<file path="config.mk">
export PLATFORM = asap7
export DESIGN_NAME = process_sequencer
export DESIGN_NICKNAME = d
export VERILOG_FILES = /design/src/rtl/proc_pkg.sv /design/src/rtl/switch_debouncer.sv /design/src/rtl/process_sequencer.sv
export SDC_FILE = /design/constraint.sdc
export NUM_CORES = 1
export LEC_CHECK = 0
export BUFFER_PORTS_ARGS = -buffer_cell BUFx2_ASAP7_75t_R
export CAP_MARGIN = 5
export CELL_PAD_IN_SITES_DETAIL_PLACEMENT = 1
export CELL_PAD_IN_SITES_GLOBAL_PLACEMENT = 2
export CORE_UTILIZATION = 32
export CORNER = WC
export CTS_BUF_LIST = BUFx2_ASAP7_75t_R BUFx4_ASAP7_75t_R BUFx8_ASAP7_75t_R
export DETAILED_ROUTE_END_ITERATION = 8
export PLACE_DENSITY_LB_ADDON = 0.1
export SETUP_SLACK_MARGIN = 15.0
export SLEW_MARGIN = 20
export SYNTH_ARGS = -nofsm -noshare
export SYNTH_HDL_FRONTEND = slang
export SYNTH_SLANG_ARGS = --single-unit
</file>
<file path="constraint.sdc">
# times in ps, capacitances in fF
create_clock -name clock -period 840 [get_ports clock]
set_clock_uncertainty 20 [all_clocks]
set_input_delay 42 -clock clock [delete_from_list [all_inputs] [get_ports clock]]
set_output_delay 42 -clock clock [all_outputs]
set_load 2 [all_outputs]
</file>
<file path="src/rtl/proc_pkg.sv">
// Shared types and defaults for the matrix-processor run controller.
package proc_pkg;

  typedef enum logic [2:0] {
    S_IDLE, S_ARM, S_RESET, S_RUN, S_DONE, S_FAULT
  } state_t;

  localparam logic [1:0] ST_IDLE  = 2'b00;
  localparam logic [1:0] ST_RUN   = 2'b01;
  localparam logic [1:0] ST_DONE  = 2'b10;
  localparam logic [1:0] ST_FAULT = 2'b11;

  localparam int unsigned DEF_DEBOUNCE_CYCLES = 10;
  localparam int unsigned DEF_RESET_CYCLES    = 4;
  localparam int unsigned DEF_TIMEOUT_CYCLES  = 32'hFFFF;
  localparam int unsigned DEF_CNT_W           = 16;

  // Bits needed to hold 0..n-1, never less than one.
  function automatic int unsigned cnt_width(int unsigned n);
    return (n > 1) ? $clog2(n) : 1;
  endfunction

endpackage

</file>
<file path="src/rtl/switch_debouncer.sv">
// Counts consecutive high samples of the start switch while armed and flags
// the sample that completes the debounce window.
module switch_debouncer
  import proc_pkg::*;
#(
  parameter int unsigned DEBOUNCE_CYCLES = DEF_DEBOUNCE_CYCLES
) (
  input  logic clock,
  input  logic rst,
  input  logic clear,
  input  logic enable,
  input  logic level,
  output logic stable_high
);

  localparam int unsigned W = cnt_width(DEBOUNCE_CYCLES);
  localparam logic [W-1:0] LAST = W'(DEBOUNCE_CYCLES - 1);

  logic [W-1:0] cnt;

  // Parks at LAST; the FSM leaves ARM on that sample and re-enters via IDLE.
  always_ff @(posedge clock) begin
    if (rst || clear)
      cnt <= '0;
    else if (enable && level && cnt != LAST)
      cnt <= cnt + 1'b1;
  end

  assign stable_high = enable && level && (cnt == LAST);

endmodule

</file>
<file path="src/rtl/process_sequencer.sv">
// Run controller: debounce start, hold processor in reset, run until
// end_process or watchdog, and report a 2-bit status.
module process_sequencer
  import proc_pkg::*;
#(
  parameter int unsigned DEBOUNCE_CYCLES = DEF_DEBOUNCE_CYCLES,
  parameter int unsigned RESET_CYCLES    = DEF_RESET_CYCLES,
  parameter int unsigned TIMEOUT_CYCLES  = DEF_TIMEOUT_CYCLES,
  parameter int unsigned CNT_W           = DEF_CNT_W
) (
  input  logic             clock,
  input  logic             rst,
  input  logic             start_process,
  input  logic             end_process,
  output logic             proc_rst,
  output logic             proc_run,
  output logic [1:0]       status,
  output logic [CNT_W-1:0] cycle_count,
  output logic             timeout
);

  localparam int unsigned      RW       = cnt_width(RESET_CYCLES);
  localparam logic [RW-1:0]    RST_LAST = RW'(RESET_CYCLES - 1);
  localparam logic [CNT_W-1:0] TO_LAST  = CNT_W'(TIMEOUT_CYCLES - 1);
  localparam bit               TO_EN    = (TIMEOUT_CYCLES != 0);

  state_t          state, state_nxt;
  logic [RW-1:0]   hold_cnt;
  logic            stable_high;
  logic            timeout_hit;
  logic            run_step;
  logic            reset_entry;

  switch_debouncer #(.DEBOUNCE_CYCLES(DEBOUNCE_CYCLES)) u_debounce (
    .clock       (clock),
    .rst         (rst),
    .clear       (state == S_IDLE),
    .enable      (state == S_ARM),
    .level       (start_process),
    .stable_high (stable_high)
  );

  assign timeout_hit = TO_EN && (cycle_count == TO_LAST);
  // A RUN cycle that neither aborts nor completes advances the counter.
  assign run_step    = (state == S_RUN) && start_process && !end_process;
  assign reset_entry = (state == S_ARM) && (state_nxt == S_RESET);

  always_comb begin
    state_nxt = state;
    case (state)
      S_IDLE:  if (start_process) state_nxt = S_ARM;
      S_ARM:   if (!start_process) state_nxt = S_IDLE;
               else if (stable_high) state_nxt = S_RESET;
      S_RESET: if (!start_process) state_nxt = S_IDLE;
               else if (hold_cnt == RST_LAST) state_nxt = S_RUN;
      S_RUN:   if (!start_process) state_nxt = S_IDLE;
               else if (end_process) state_nxt = S_DONE;
               else if (timeout_hit) state_nxt = S_FAULT;
      S_DONE, S_FAULT: if (!start_process) state_nxt = S_IDLE;
      default: state_nxt = S_IDLE;
    endcase
  end

  always_comb begin
    proc_rst = 1'b1;
    proc_run = 1'b0;
    status   = ST_IDLE;
    case (state)
      S_RESET: status = ST_RUN;
      S_RUN:   begin proc_rst = 1'b0; proc_run = 1'b1; status = ST_RUN; end
      S_DONE:  begin proc_rst = 1'b0; status = ST_DONE; end
      S_FAULT: begin proc_rst = 1'b0; status = ST_FAULT; end
      default: ;
    endcase
  end

  always_ff @(posedge clock) begin
    if (rst) begin
      state       <= S_IDLE;
      hold_cnt    <= '0;
      cycle_count <= '0;
      timeout     <= 1'b0;
    end else begin
      state <= state_nxt;
      if (reset_entry) begin
        hold_cnt    <= '0;
        cycle_count <= '0;
        timeout     <= 1'b0;
      end else if (state == S_RESET) begin
        hold_cnt <= hold_cnt + 1'b1;
      end
      if (run_step) begin
        if (cycle_count != '1) cycle_count <= cycle_count + 1'b1;
        if (timeout_hit) timeout <= 1'b1;
      end
    end
  end

endmodule

</file>
Word level (Yosys, flattened, before mapping)
Cells that the tools add are included.
W data, S select, Z words.
Storage, ports and cells
  bits in registers: 26
  bits in latches: 0
  bits in writable memories: 0
  ROM bits: 0
  input bits: 4
  logic and storage cells: 51
  memories kept: 0
Operators by class
  $add $sub $neg: 3
  multipliers: 0
  div/mod/pow operators: 0
  $lt $le $gt $ge: 0
  eq/ne operators: 11
  shift-type cells: 0
  multiplexer cells: 19
  bitwise gates (word level): 0
  reduce and logical (&&, ||, !) cells: 13
Operators by type and width (count)
  $mux W16: 3
  $mux W3: 9
  $add A16 B1 Y16 const B: 1
  $eq A16 B16 Y1 const B: 1
  $ne A16 B16 Y1 const B: 1
  $pmux W3 S5: 1
  $eq A3 B2 Y1 const B: 3
  $eq A3 B3 Y1 const B: 2
  $logic_and A1 B1 Y1: 6
  $pmux W2 S3: 1
  $reduce_or A2 Y1: 3
  $mux W1: 5
  $add A4 B1 Y4 const B: 1
  $eq A4 B4 Y1 const B: 1
  $ne A4 B4 Y1 const B: 1
  $eq A3 B1 Y1 const B: 1
  $logic_not A3 Y1: 1
  $reduce_or A3 Y1: 1
  $add A2 B1 Y2 const B: 1
  $eq A2 B2 Y1 const B: 1
  $logic_not A1 Y1: 1
  $logic_or A1 B1 Y1: 1

Longest topological paths before layout
Gate-level depths: netlist of the first run.
  word-level depth: 11
  mapped depth: 8

Cells and area by module
From an unflattened synthesis of the first run, not the netlist that was laid out.
Unflattened totals
  cell total of the unflattened synthesis: 201
  area, all modules: 23.955 µm²
Modules (own cells, without submodules)
  process_sequencer: times used 1, cells an instance 175, area each 20.704 µm², sequential area each 6.415 µm²
  switch_debouncer: times used 1, cells an instance 26, area each 3.251 µm², sequential area each 1.166 µm²

Worst setup path before layout of the first run
Ideal clock, no wire load.
  kind: reg-to-reg
  start point: reg cycle_count[1]
  end point: reg cycle_count[13]
  arrival: 425.5 ps
  data required time: 792.7 ps
  path slack: 367.2 ps
  cell stages (with the launch flop): 9
  path buffers: 3
  period minus slack after synthesis: 472.8 ps
  cells stage by stage: DFFHQNx1 -> OR4x1 -> BUFx3 -> OR2x2 -> OR3x1 -> BUFx3 -> NAND2x1 -> AO32x1 -> BUFx3
Between the ends
  cells in the longest elaborated chain, start to end: 10
  elaborated cells between the ends (all ways): 12
  classes of those cells: add/sub: 1; eq/ne: 3; mux: 7; reduce/logical: 1
Ends and longest elaborated chain
  start: declaration: RTL line process_sequencer.sv:18  | output logic [CNT_W-1:0] cycle_count,
  start signal: assignment: RTL line process_sequencer.sv:93  | if (cycle_count != '1) cycle_count <= cycle_count + 1'b1;
  $eq A16 B16 Y1: RTL line process_sequencer.sv:43  | assign timeout_hit = TO_EN && (cycle_count == TO_LAST);
  $mux W3: RTL line process_sequencer.sv:58  | else if (timeout_hit) state_nxt = S_FAULT;
  $mux W3: RTL line process_sequencer.sv:57  | else if (end_process) state_nxt = S_DONE;
  $mux W3: RTL line process_sequencer.sv:56  | S_RUN: if (!start_process) state_nxt = S_IDLE;
  $pmux W3 S5: RTL line process_sequencer.sv:50  | case (state)
  $eq A3 B2 Y1: RTL line process_sequencer.sv:46  | assign reset_entry = (state == S_ARM) && (state_nxt == S_RESET);
  $logic_and A1 B1 Y1: RTL line process_sequencer.sv:46
  $mux W16: RTL line process_sequencer.sv:85  | if (reset_entry) begin
  $mux W16: RTL line process_sequencer.sv:93
  $mux W16 (*): RTL line process_sequencer.sv:92  | if (run_step) begin
Every way passes the cells marked *; elsewhere a longest branch is shown, timed or not.
A chain may end at the register's enable or synchronous reset.

Worst setup path after layout of the first run
Same ends and word-level chain as after synthesis.

==> results of run 1 <==
## worst max-delay path, stage by stage, from the launching register on
cell and delay (ps):
DFFHQNx1 131, OR4x1 112, OR2x2 58, OR3x1 111, NAND2x1 44, AO32x1 43
## report_power, final
part	internal, mW	switching, mW
Combinational	0.00131	0.00154
Clock	0.00336	0.00946
Sequential	0.0288	0.000223
Total	0.0335	0.0112
## sequential cells by signal (all words and copies together), names as in the netlist
signal,cells
timeout,1
u_debounce.cnt,4
cycle_count,16
state,3
hold_cnt,2
## cell type report
class	instances	share of cell area, %
clock buffer	3	0.843
multi-input combinational	126	49.9
inverter	30	5.17
sequential	26	29.2
timing repair buffer	27	7.58
clock inverter	1	0.281
tap	62	6.97
## per-layer routing
layer  track usage [%]  wire length (um)  up-vias
M1                   -                 -      714
M2                14.3               239     1003
M3                12.0               256       76
M4                1.71                31       17
M5                1.47                13        0
M6                   0                 0        0
M7                   0                 0        -
## synth_stat cells (2+ instances only)
| cell | number |
|---|---|
| OR4x1 | 10 |
| NOR2x1 | 8 |
| AOI21x1 | 4 |
| AO21x1 | 19 |
| BUFx3 | 12 |
| DFFHQNx1 | 26 |
| AND3x1 | 6 |
| OR2x2 | 7 |
| NAND2x1 | 10 |
| AND4x1 | 2 |
| OA21x2 | 6 |
| AO32x1 | 11 |
| AND2x2 | 8 |
| OA211x2 | 4 |
| OR3x1 | 11 |
| OAI21x1 | 8 |
| INVx2 | 2 |
| BUFx2 | 7 |
| BUFx6f | 2 |
| XNOR2x2 | 4 |
| INVx1 | 28 |
## cell families after synthesis
logic type	count (synthesis)	share of synthesized area (%)
xor+xnor	4	2.70
simple gates	67	27.1
buf+inv	51	13.5
flops	26	31.9
compound gates	55	24.8
## metrics by stage
step	area, um^2	power (mW)	setup slack, ps
floorplan	23.7	0.0329	367
global placement	25.4	0.0332	321
detailed placement	25.4	0.0332	316
CTS	26.0	0.0453	297
global route	26.0	0.0463	278
finish	26.0	0.0450	296
## worst max path at each step
stage / cells past startpoint / slack (ps) / end / from
global route: 5 / 278 / cycle_count[13] / cycle_count[1]
floorplan: 8 / 367 / cycle_count[13] / cycle_count[1]
finish: 5 / 296 / cycle_count[13] / cycle_count[1]
CTS: 5 / 297 / cycle_count[13] / cycle_count[1]
detailed placement: 5 / 316 / cycle_count[13] / cycle_count[1]
global placement: 5 / 321 / cycle_count[13] / cycle_count[1]
==> flow_metrics.py, run 1 <==
metrics = {
    "yosys": {
        "synth_nets": 207,
        "syn-instance-count": 203,
        "async_flop_share_pct": 0,
        "yosys_most_used_dff": "DFFHQNx1",
        "synth_cell_types": 29,
        "yosys-top-cells-area": "DFFHQNx1 (32%), AO21x1 (7.0%), AO32x1 (5.4%)",
        "synth_top_area_cell": "DFFHQNx1",
        "synth_top_area_share_pct": 31.9,
        "syn_avg_cell_area_um2": 0.117,
        "netlist_area_um2": 23.7,
        "yosys_register_bits": 26,
        "ys_warn_count": 1,
        "yosysSeqAreaShare_pct": 31.9,
    },
    "drt": {
        "avgViaCountPerCell": 6.58,
        "drc_errors": 0,
        "drtIter0Drc": 38,
        "detail-route-antenna-nets": 0,
        "firstDrtPassIters": 2,
        "post_drt_wl_per_cell_um": 1.96,
        "vias": 1810,
        "wl_um": 540,
    },
    "setup_path": {
        "startpoint_type": "flop",
        "path_max_fanout": 10,
        "reg2reg_to": "cycle_count[13]",
        "r2r_slack_ps": 296,
        "cp.required_ps": 877,
        "worstPathArrival_ps": 581,
        "crit_type": "flop to flop",
        "reg2reg_depth": 5,
        "worstSetupEndpointType": "flop",
        "worstReg2RegStart": "cycle_count[1]",
    },
    "clock_tree": {
        "post_cts.resized_instances": 0,
        "cts_sinks": 26,
        "holdBufCountCts": 3,
        "clock_latency_ps": 79,
        "clk_pin_slew_ps": 78,
        "cts-root-buf": "BUFx2",
        "clock_path_buffers": 2,
        "cts_setup_buffers": 0,
        "h-tree-depth": 1,
        "cts_tree": "built",
        "numCtsBuffers": 3,
    },
    "global_routing": {
        "grt-ovfl-total": 0,
        "grt_pass1_vias": 1882,
        "grt_start_max_net_pins": 18,
        "track_usage_pct": 6.07,
        "grt_first_pass_wirelength_um": 877,
    },
    "final_layout": {
        "finalNonFillerCells": 275,
        "multi_input_area_um2": 13.0,
        "drive_gt1_share_pct": 29.6,
        "layout_commonest_cell": "BUFx2",
        "seqCellArea_um2": 7.58,
        "fin_util_pct": 36.1,
        "nets": 218,
        "syn_to_final_growth_pct": 9.34,
        "num-fill-cells": 460,
        "final_cell_mix": "BUFx2 (30), INVx1 (28), DFFHQNx1 (26)",
        "diodes": 0,
    },
    "flow_run": {
        "maxCapViolCount": 0,
    },
    "placement": {
        "dpl.hpwl_um": 407,
        "io_buffers": 24,
        "place_inst": 268,
        "gp_congestion": 0.573,
    },
    "die": {
        "pin_count": 25,
        "start_util_pct": 33.0,
        "die_h_um": 10.6,
        "row_count": 31,
        "die_w_um": 10.6,
        "die_area_um2": 113,
        "coreArea_um2": 71.9,
    },
    "sta": {
        "tns_ps": 0,
        "hold_slack_ps": 1.36,
        "finalSetupViolCount": 0,
        "rsz0062_at_grt": "no",
        "slew_headroom_pct": 37.8,
        "worst_pin_slew_ps": 199,
        "min_period_over_period_pct": 64.8,
        "period_needed_ps": 544,
        "max_clock_freq_mhz": 1840,
        "drv_slew": 0,
        "hold_viol_final": 0,
    },
    "min_path": {
        "hold_end": "state[2]",
        "min_from": "end_process",
        "hold_depth": 4,
        "worstHoldPathType": "input port to flop",
    },
    "run_status": {
        "outcome": "complete, no violations",
    },
    "power": {
        "ir_drop_v": 0.000507,
        "powerDensity_mw_per_mm2": 1730,
        "leakagePower_nw": 340,
    },
}
(Power assumes the default switching activity.)
==> inputs of run 2 (changes only) <==
==> constraint.sdc (replaced) <==
# times in ps, capacitances in fF
create_clock -name clock -period 477 [get_ports clock]
set_clock_uncertainty 20 [all_clocks]
set_input_delay 23.85 -clock clock [delete_from_list [all_inputs] [get_ports clock]]
set_output_delay 23.85 -clock clock [all_outputs]
set_load 2 [all_outputs]
==> run 2 against run 1 <==
Cell area is 8.2% higher. Highest routed layer unchanged. Critical path type unchanged. First-iteration DRC count stayed put. Sequential share of layout area is 2.2 points lower. Critical endpoint is now cycle_count[14].
==> flow_metrics.py, run 2 (same netlist as run 1, synthesis figures left out) <==
metrics = {
    "sta": {
        "slew_headroom_pct": 61.6,
        "setup_ws_ps": 29.0,
        "tns_ps": 0,
        "worst_pin_slew_ps": 123,
        "drv_slew": 0,
        "rsz0062_at_grt": "no",
        "max_clock_freq_mhz": 2230,
        "finalSetupViolCount": 0,
        "period_needed_ps": 448,
        "min_period_over_period_pct": 93.9,
        "hold_viol_final": 0,
    },
    "global_routing": {
        "grt_pass1_vias": 1853,
        "grt_first_pass_wirelength_um": 865,
        "grt-ovfl-total": 0,
        "track_usage_pct": 6.04,
        "grt_start_max_net_pins": 17,
    },
    "setup_path": {
        "reg2reg_to": "cycle_count[14]",
        "worstPathArrival_ps": 486,
        "startpoint": "cycle_count[3]",
        "worstReg2RegStart": "cycle_count[3]",
        "crit_path_end": "cycle_count[14]",
        "cpMaxStageDelayCell": "DFFHQNx1",
        "crit_type": "flop to flop",
        "cp_slowest_stage_delay_ps": 102,
        "worst_path_most_repeated_cell": "OR4x1",
        "reg2reg_depth": 6,
        "worstSetupEndpointType": "flop",
        "startpoint_type": "flop",
        "r2r_slack_ps": 29,
        "path_cells": "OR4x1 -> BUFx3 -> OR3x1 -> OR4x1 -> NAND2x1 -> OA211x2",
        "cp.required_ps": 515,
        "path_max_fanout": 9,
    },
    "placement": {
        "place_ws_ps": 27.1,
        "place_inst": 287,
        "gp_congestion": 0.522,
        "dpl_cell_area_um2": 27.1,
        "io_buffers": 24,
        "dpl.hpwl_um": 415,
    },
    "final_layout": {
        "final_area_um2": 28.1,
        "reg_top3": "cycle_count x16, u_debounce.cnt x4, state x3",
        "finalNonFillerCells": 300,
        "syn_to_final_growth_pct": 18.3,
        "num-fill-cells": 471,
        "largest_reg_flops": 16,
        "regMostFlops": "cycle_count",
        "drive_gt1_share_pct": 37.8,
        "final_cell_mix": "BUFx2 (51), INVx1 (28), DFFHQNx1 (26)",
        "nets": 243,
        "layout_commonest_cell": "BUFx2",
        "diodes": 0,
    },
    "min_path": {
        "worstHoldPathType": "input port to flop",
    },
    "run_status": {
        "outcome": "complete, no violations",
    },
    "clock_tree": {
        "h-tree-depth": 1,
        "cts_sinks": 26,
        "clk_pin_slew_ps": 74,
        "numCtsBuffers": 3,
        "cts_tree": "built",
        "clock_path_buffers": 2,
        "cts-root-buf": "BUFx2",
        "clock_latency_ps": 77,
    },
    "drt": {
        "m2Wirelength_um": 245,
        "avgViaCountPerCell": 6.20,
        "wl_m3_um": 253,
        "drtIter0Drc": 38,
        "post_drt_wl_per_cell_um": 1.79,
        "wl_m4_um": 25,
        "drc_errors": 0,
        "firstDrtPassIters": 2,
        "detail-route-antenna-nets": 0,
        "vias": 1860,
        "wl_um": 538,
    },
    "flow_run": {
        "maxCapViolCount": 0,
    },
    "power": {
        "powerDensity_mw_per_mm2": 2810,
        "leakagePower_nw": 387,
        "ir_drop_v": 0.000853,
    },
    "die": {
        "die_h_um": 10.6,
        "die_w_um": 10.6,
        "row_count": 31,
        "coreArea_um2": 71.9,
        "pin_count": 25,
        "start_util_pct": 33.0,
        "die_area_um2": 113,
    },
}
run 2: cell types whose count changed in the layout (fill, tap and decap cells not counted):
cell,delta
AND5x1,-1
AND5x2,+1
BUFx2,+21
BUFx3,+3
BUFx6f,+1
OR3x1,-1
OR3x2,+1
run 2: worst min-delay path by stage:
stage | cells past startpoint | slack [ps] | to | startpoint
after detailed placement | 2 | 41 | cycle_count[1] | rst
after global placement | 2 | 41 | cycle_count[2] | rst
final | 5 | 15 | state[2] | end_process
after global routing | 4 | 10 | state[1] | start_process
after CTS | 4 | 11 | state[1] | start_process
after floorplan | 3 | 34 | state[2] | start_process
run 2: report_power, final:
| group | switching (mW) | internal [mW] |
|---|---|---|
| clock | 0.0160 | 0.00591 |
| sequential | 0.000198 | 0.0507 |
| combinational | 0.00309 | 0.00258 |
run 2: stage by stage:
step / util, % / hold slack (ps) / power [mW]
floorplan: - / 33.5 / 0.0578
global placement: 37.7 / 41.2 / 0.0586
detailed placement: 37.7 / 41.4 / 0.0586
CTS: 38.7 / 10.9 / 0.0799
global route: 39.1 / 10.5 / 0.0816
finish: 39.1 / 14.7 / 0.0789
run 2: area by class of cell:
| type | instances | area [um^2] | share of cell area [%] |
|---|---|---|---|
| Multi-Input combinational cell | 126 | 13.2 | 46.8 |
| Timing Repair Buffer | 52 | 3.91 | 13.9 |
| Inverter | 30 | 1.34 | 4.78 |
| Sequential cell | 26 | 7.58 | 27.0 |
| Clock inverter | 1 | 0.0729 | 0.260 |
| Tap cell | 62 | 1.81 | 6.44 |
| Clock buffer | 3 | 0.219 | 0.779 |
run 2: metal layers:
layer  share of wire [%]  up-vias  GRT usage, %
M1                     -      764             -
M2                    46     1020          14.3
M3                    47       58          11.7
M4                   4.6       18          1.71
M5                   2.6        0          1.62
M6                     0        0             0
M7                     0        -             0
run 2: worst max-delay path, delay by kind of cell, from the launching register on:
family	cells	cell delay [ps]
buffers and inverters	1	46
DFF	1	102
and+or+nand+nor	4	222
AOI/OAI and AO/OA	1	40
run 2: timing repair:
item,in CTS,in global routing
setup buffers,0,3
endpoints found under the setup margin,0,7
endpoints found under the hold margin,11,0
hold buffers,6,0
resized for setup,0,2
==> inputs of run 3 (changes only) <==
--- a/config.mk
+++ b/config.mk
@@ -5,6 +5,7 @@
 export SDC_FILE = /design/constraint.sdc
 export NUM_CORES = 1
 export LEC_CHECK = 0
+export ABC_CLOCK_PERIOD_IN_PS = 477
 export BUFFER_PORTS_ARGS = -buffer_cell BUFx2_ASAP7_75t_R
 export CAP_MARGIN = 5
 export CELL_PAD_IN_SITES_DETAIL_PLACEMENT = 1
@@ -13,9 +14,10 @@
 export CORNER = WC
 export CTS_BUF_LIST = BUFx2_ASAP7_75t_R BUFx4_ASAP7_75t_R BUFx8_ASAP7_75t_R
 export DETAILED_ROUTE_END_ITERATION = 8
+export MAX_ROUTING_LAYER = M5
 export PLACE_DENSITY_LB_ADDON = 0.1
 export SETUP_SLACK_MARGIN = 15.0
-export SLEW_MARGIN = 20
+export SLEW_MARGIN = 10
 export SYNTH_ARGS = -nofsm -noshare
 export SYNTH_HDL_FRONTEND = slang
 export SYNTH_SLANG_ARGS = --single-unit
==> run 3 against run 2 <==
Sequential power about the same. Clock power about the same. Critical path depth unchanged. Sequential cell count unchanged. Die area unchanged. Register-to-register slack better by 2 ps. Critical endpoint unchanged. Highest routed layer unchanged.
==> flow_metrics.py, run 3 (same netlist as run 1, synthesis figures left out) <==
metrics = {
    "run_status": {
        "outcome": "complete, no violations",
    },
    "sta": {
        "max_clock_freq_mhz": 2240,
        "rsz0062_at_grt": "no",
        "min_period_over_period_pct": 93.5,
        "slew_headroom_pct": 60.0,
        "finalSetupViolCount": 0,
        "tns_ps": 0,
        "setup_ws_ps": 31.1,
        "drv_slew": 0,
        "hold_viol_final": 0,
        "period_needed_ps": 446,
        "worst_pin_slew_ps": 128,
    },
    "setup_path": {
        "critical-path-top-delay-family": "simple AND/OR/NAND/NOR gates",
        "startpoint_type": "flop",
        "worstSetupEndpointType": "flop",
        "worstPathArrival_ps": 484,
        "cpMaxStageDelayCell": "DFFHQNx1",
        "path_cells": "OR4x1 -> BUFx3 -> OR3x1 -> OR4x1 -> NAND2x1 -> OA211x2",
        "cp_slowest_stage_delay_ps": 103,
        "crit_type": "flop to flop",
        "worst_path_most_repeated_cell": "OR4x1",
        "cp.required_ps": 516,
        "cp_num_buf_inv": 1,
        "path_max_fanout": 9,
    },
    "final_layout": {
        "regMostFlops": "cycle_count",
        "layout_commonest_cell": "BUFx2",
        "largest_reg_flops": 16,
        "nets": 243,
        "final_cell_mix": "BUFx2 (52), INVx1 (28), DFFHQNx1 (26)",
        "drive_gt1_share_pct": 37.8,
        "reg_top3": "cycle_count x16, u_debounce.cnt x4, state x3",
        "diodes": 0,
        "final_area_um2": 28.1,
        "fin_util_pct": 39.1,
        "syn_to_final_growth_pct": 18.2,
    },
    "placement": {
        "dpl_cell_area_um2": 27.1,
        "gp_congestion": 0.536,
        "place_ws_ps": 26.4,
        "io_buffers": 24,
        "dpl.hpwl_um": 416,
    },
    "drt": {
        "detail-route-antenna-nets": 0,
        "firstDrtPassIters": 3,
        "vias": 1855,
        "wl_um": 545,
        "post_drt_wl_per_cell_um": 1.82,
        "avgViaCountPerCell": 6.18,
        "drc_errors": 0,
        "drtIter0Drc": 28,
    },
    "clock_tree": {
        "clk_pin_slew_ps": 74,
        "cts_tree": "built",
        "numCtsBuffers": 3,
        "clock_latency_ps": 78,
        "clock_path_buffers": 2,
        "cts-root-buf": "BUFx2",
        "h-tree-depth": 1,
        "cts_sinks": 26,
    },
    "global_routing": {
        "track_usage_pct": 7.98,
        "grt_pass1_vias": 1865,
        "grt-ovfl-total": 0,
        "grt_first_pass_wirelength_um": 881,
        "grt_start_max_net_pins": 17,
    },
    "die": {
        "row_count": 31,
        "die_h_um": 10.6,
        "start_util_pct": 33.0,
        "die_area_um2": 113,
        "coreArea_um2": 71.9,
        "pin_count": 25,
        "die_w_um": 10.6,
    },
    "power": {
        "leakagePower_nw": 386,
        "ir_drop_v": 0.000855,
        "powerDensity_mw_per_mm2": 2820,
    },
    "flow_run": {
        "maxCapViolCount": 0,
    },
    "min_path": {
        "worstHoldPathType": "input port to flop",
    },
}
[run 3: cell types whose count changed in the layout (fill, tap and decap cells not counted)]
cell / before / now
BUFx3: 3 / 2
BUFx2: 51 / 52
[run 3: path summary, 6_finish.rpt]
check	start	endpoint	slack, ps	cells past startpoint
worst max register to register	cycle_count[3]	cycle_count[14]	31	6
worst max-delay path	cycle_count[3]	cycle_count[14]	31	6
worst min-delay path	start_process	state[1]	14	4
worst min register to register	timeout	timeout	73	2
[run 3: report_power, final]
group          switching [mW]  internal [mW]
combinational         0.00311        0.00258
sequential           0.000204         0.0507
clock                  0.0163        0.00592
[run 3: per-stage QoR]
| stage | instances | hold slack [ps] | total power [mW] |
|---|---|---|---|
| 6_report | 300 | 14.4 | 0.0792 |
| 5_1_grt | 300 | 10.7 | 0.0817 |
| 4_1_cts | 297 | 10.8 | 0.0799 |
| 3_5_place_dp | 287 | 41.1 | 0.0586 |
| 3_3_place_gp | 287 | 41.2 | 0.0586 |
| 2_1_floorplan | 203 | 33.5 | 0.0578 |
[run 3: what timing repair did]
item,in CTS,in global routing
setup buffers,0,3
endpoints found under the hold margin,11,0
resized for setup,0,2
endpoints found under the setup margin,0,7
hold buffers,6,0
[run 3: layer usage]
layer,routed length [um],GRT usage [%]
M2,254,14.9
M3,251,11.6
M4,20,1.45
M5,18,1.85
M6,0,-
M7,0,-
[run 3: cell type report]
cell class,instances,area (um^2)
Fill cell,482,43.8
Multi-Input combinational cell,126,13.2
Sequential cell,26,7.58
Timing Repair Buffer,52,3.89
Tap cell,62,1.81
Inverter,30,1.34
Clock buffer,3,0.219
Clock inverter,1,0.0729
[run 3: tightest hold or removal path, cell delays in order]
cell,delay (ps)
BUFx2,23
BUFx2,36
AO21x1,34
AO22x1,29
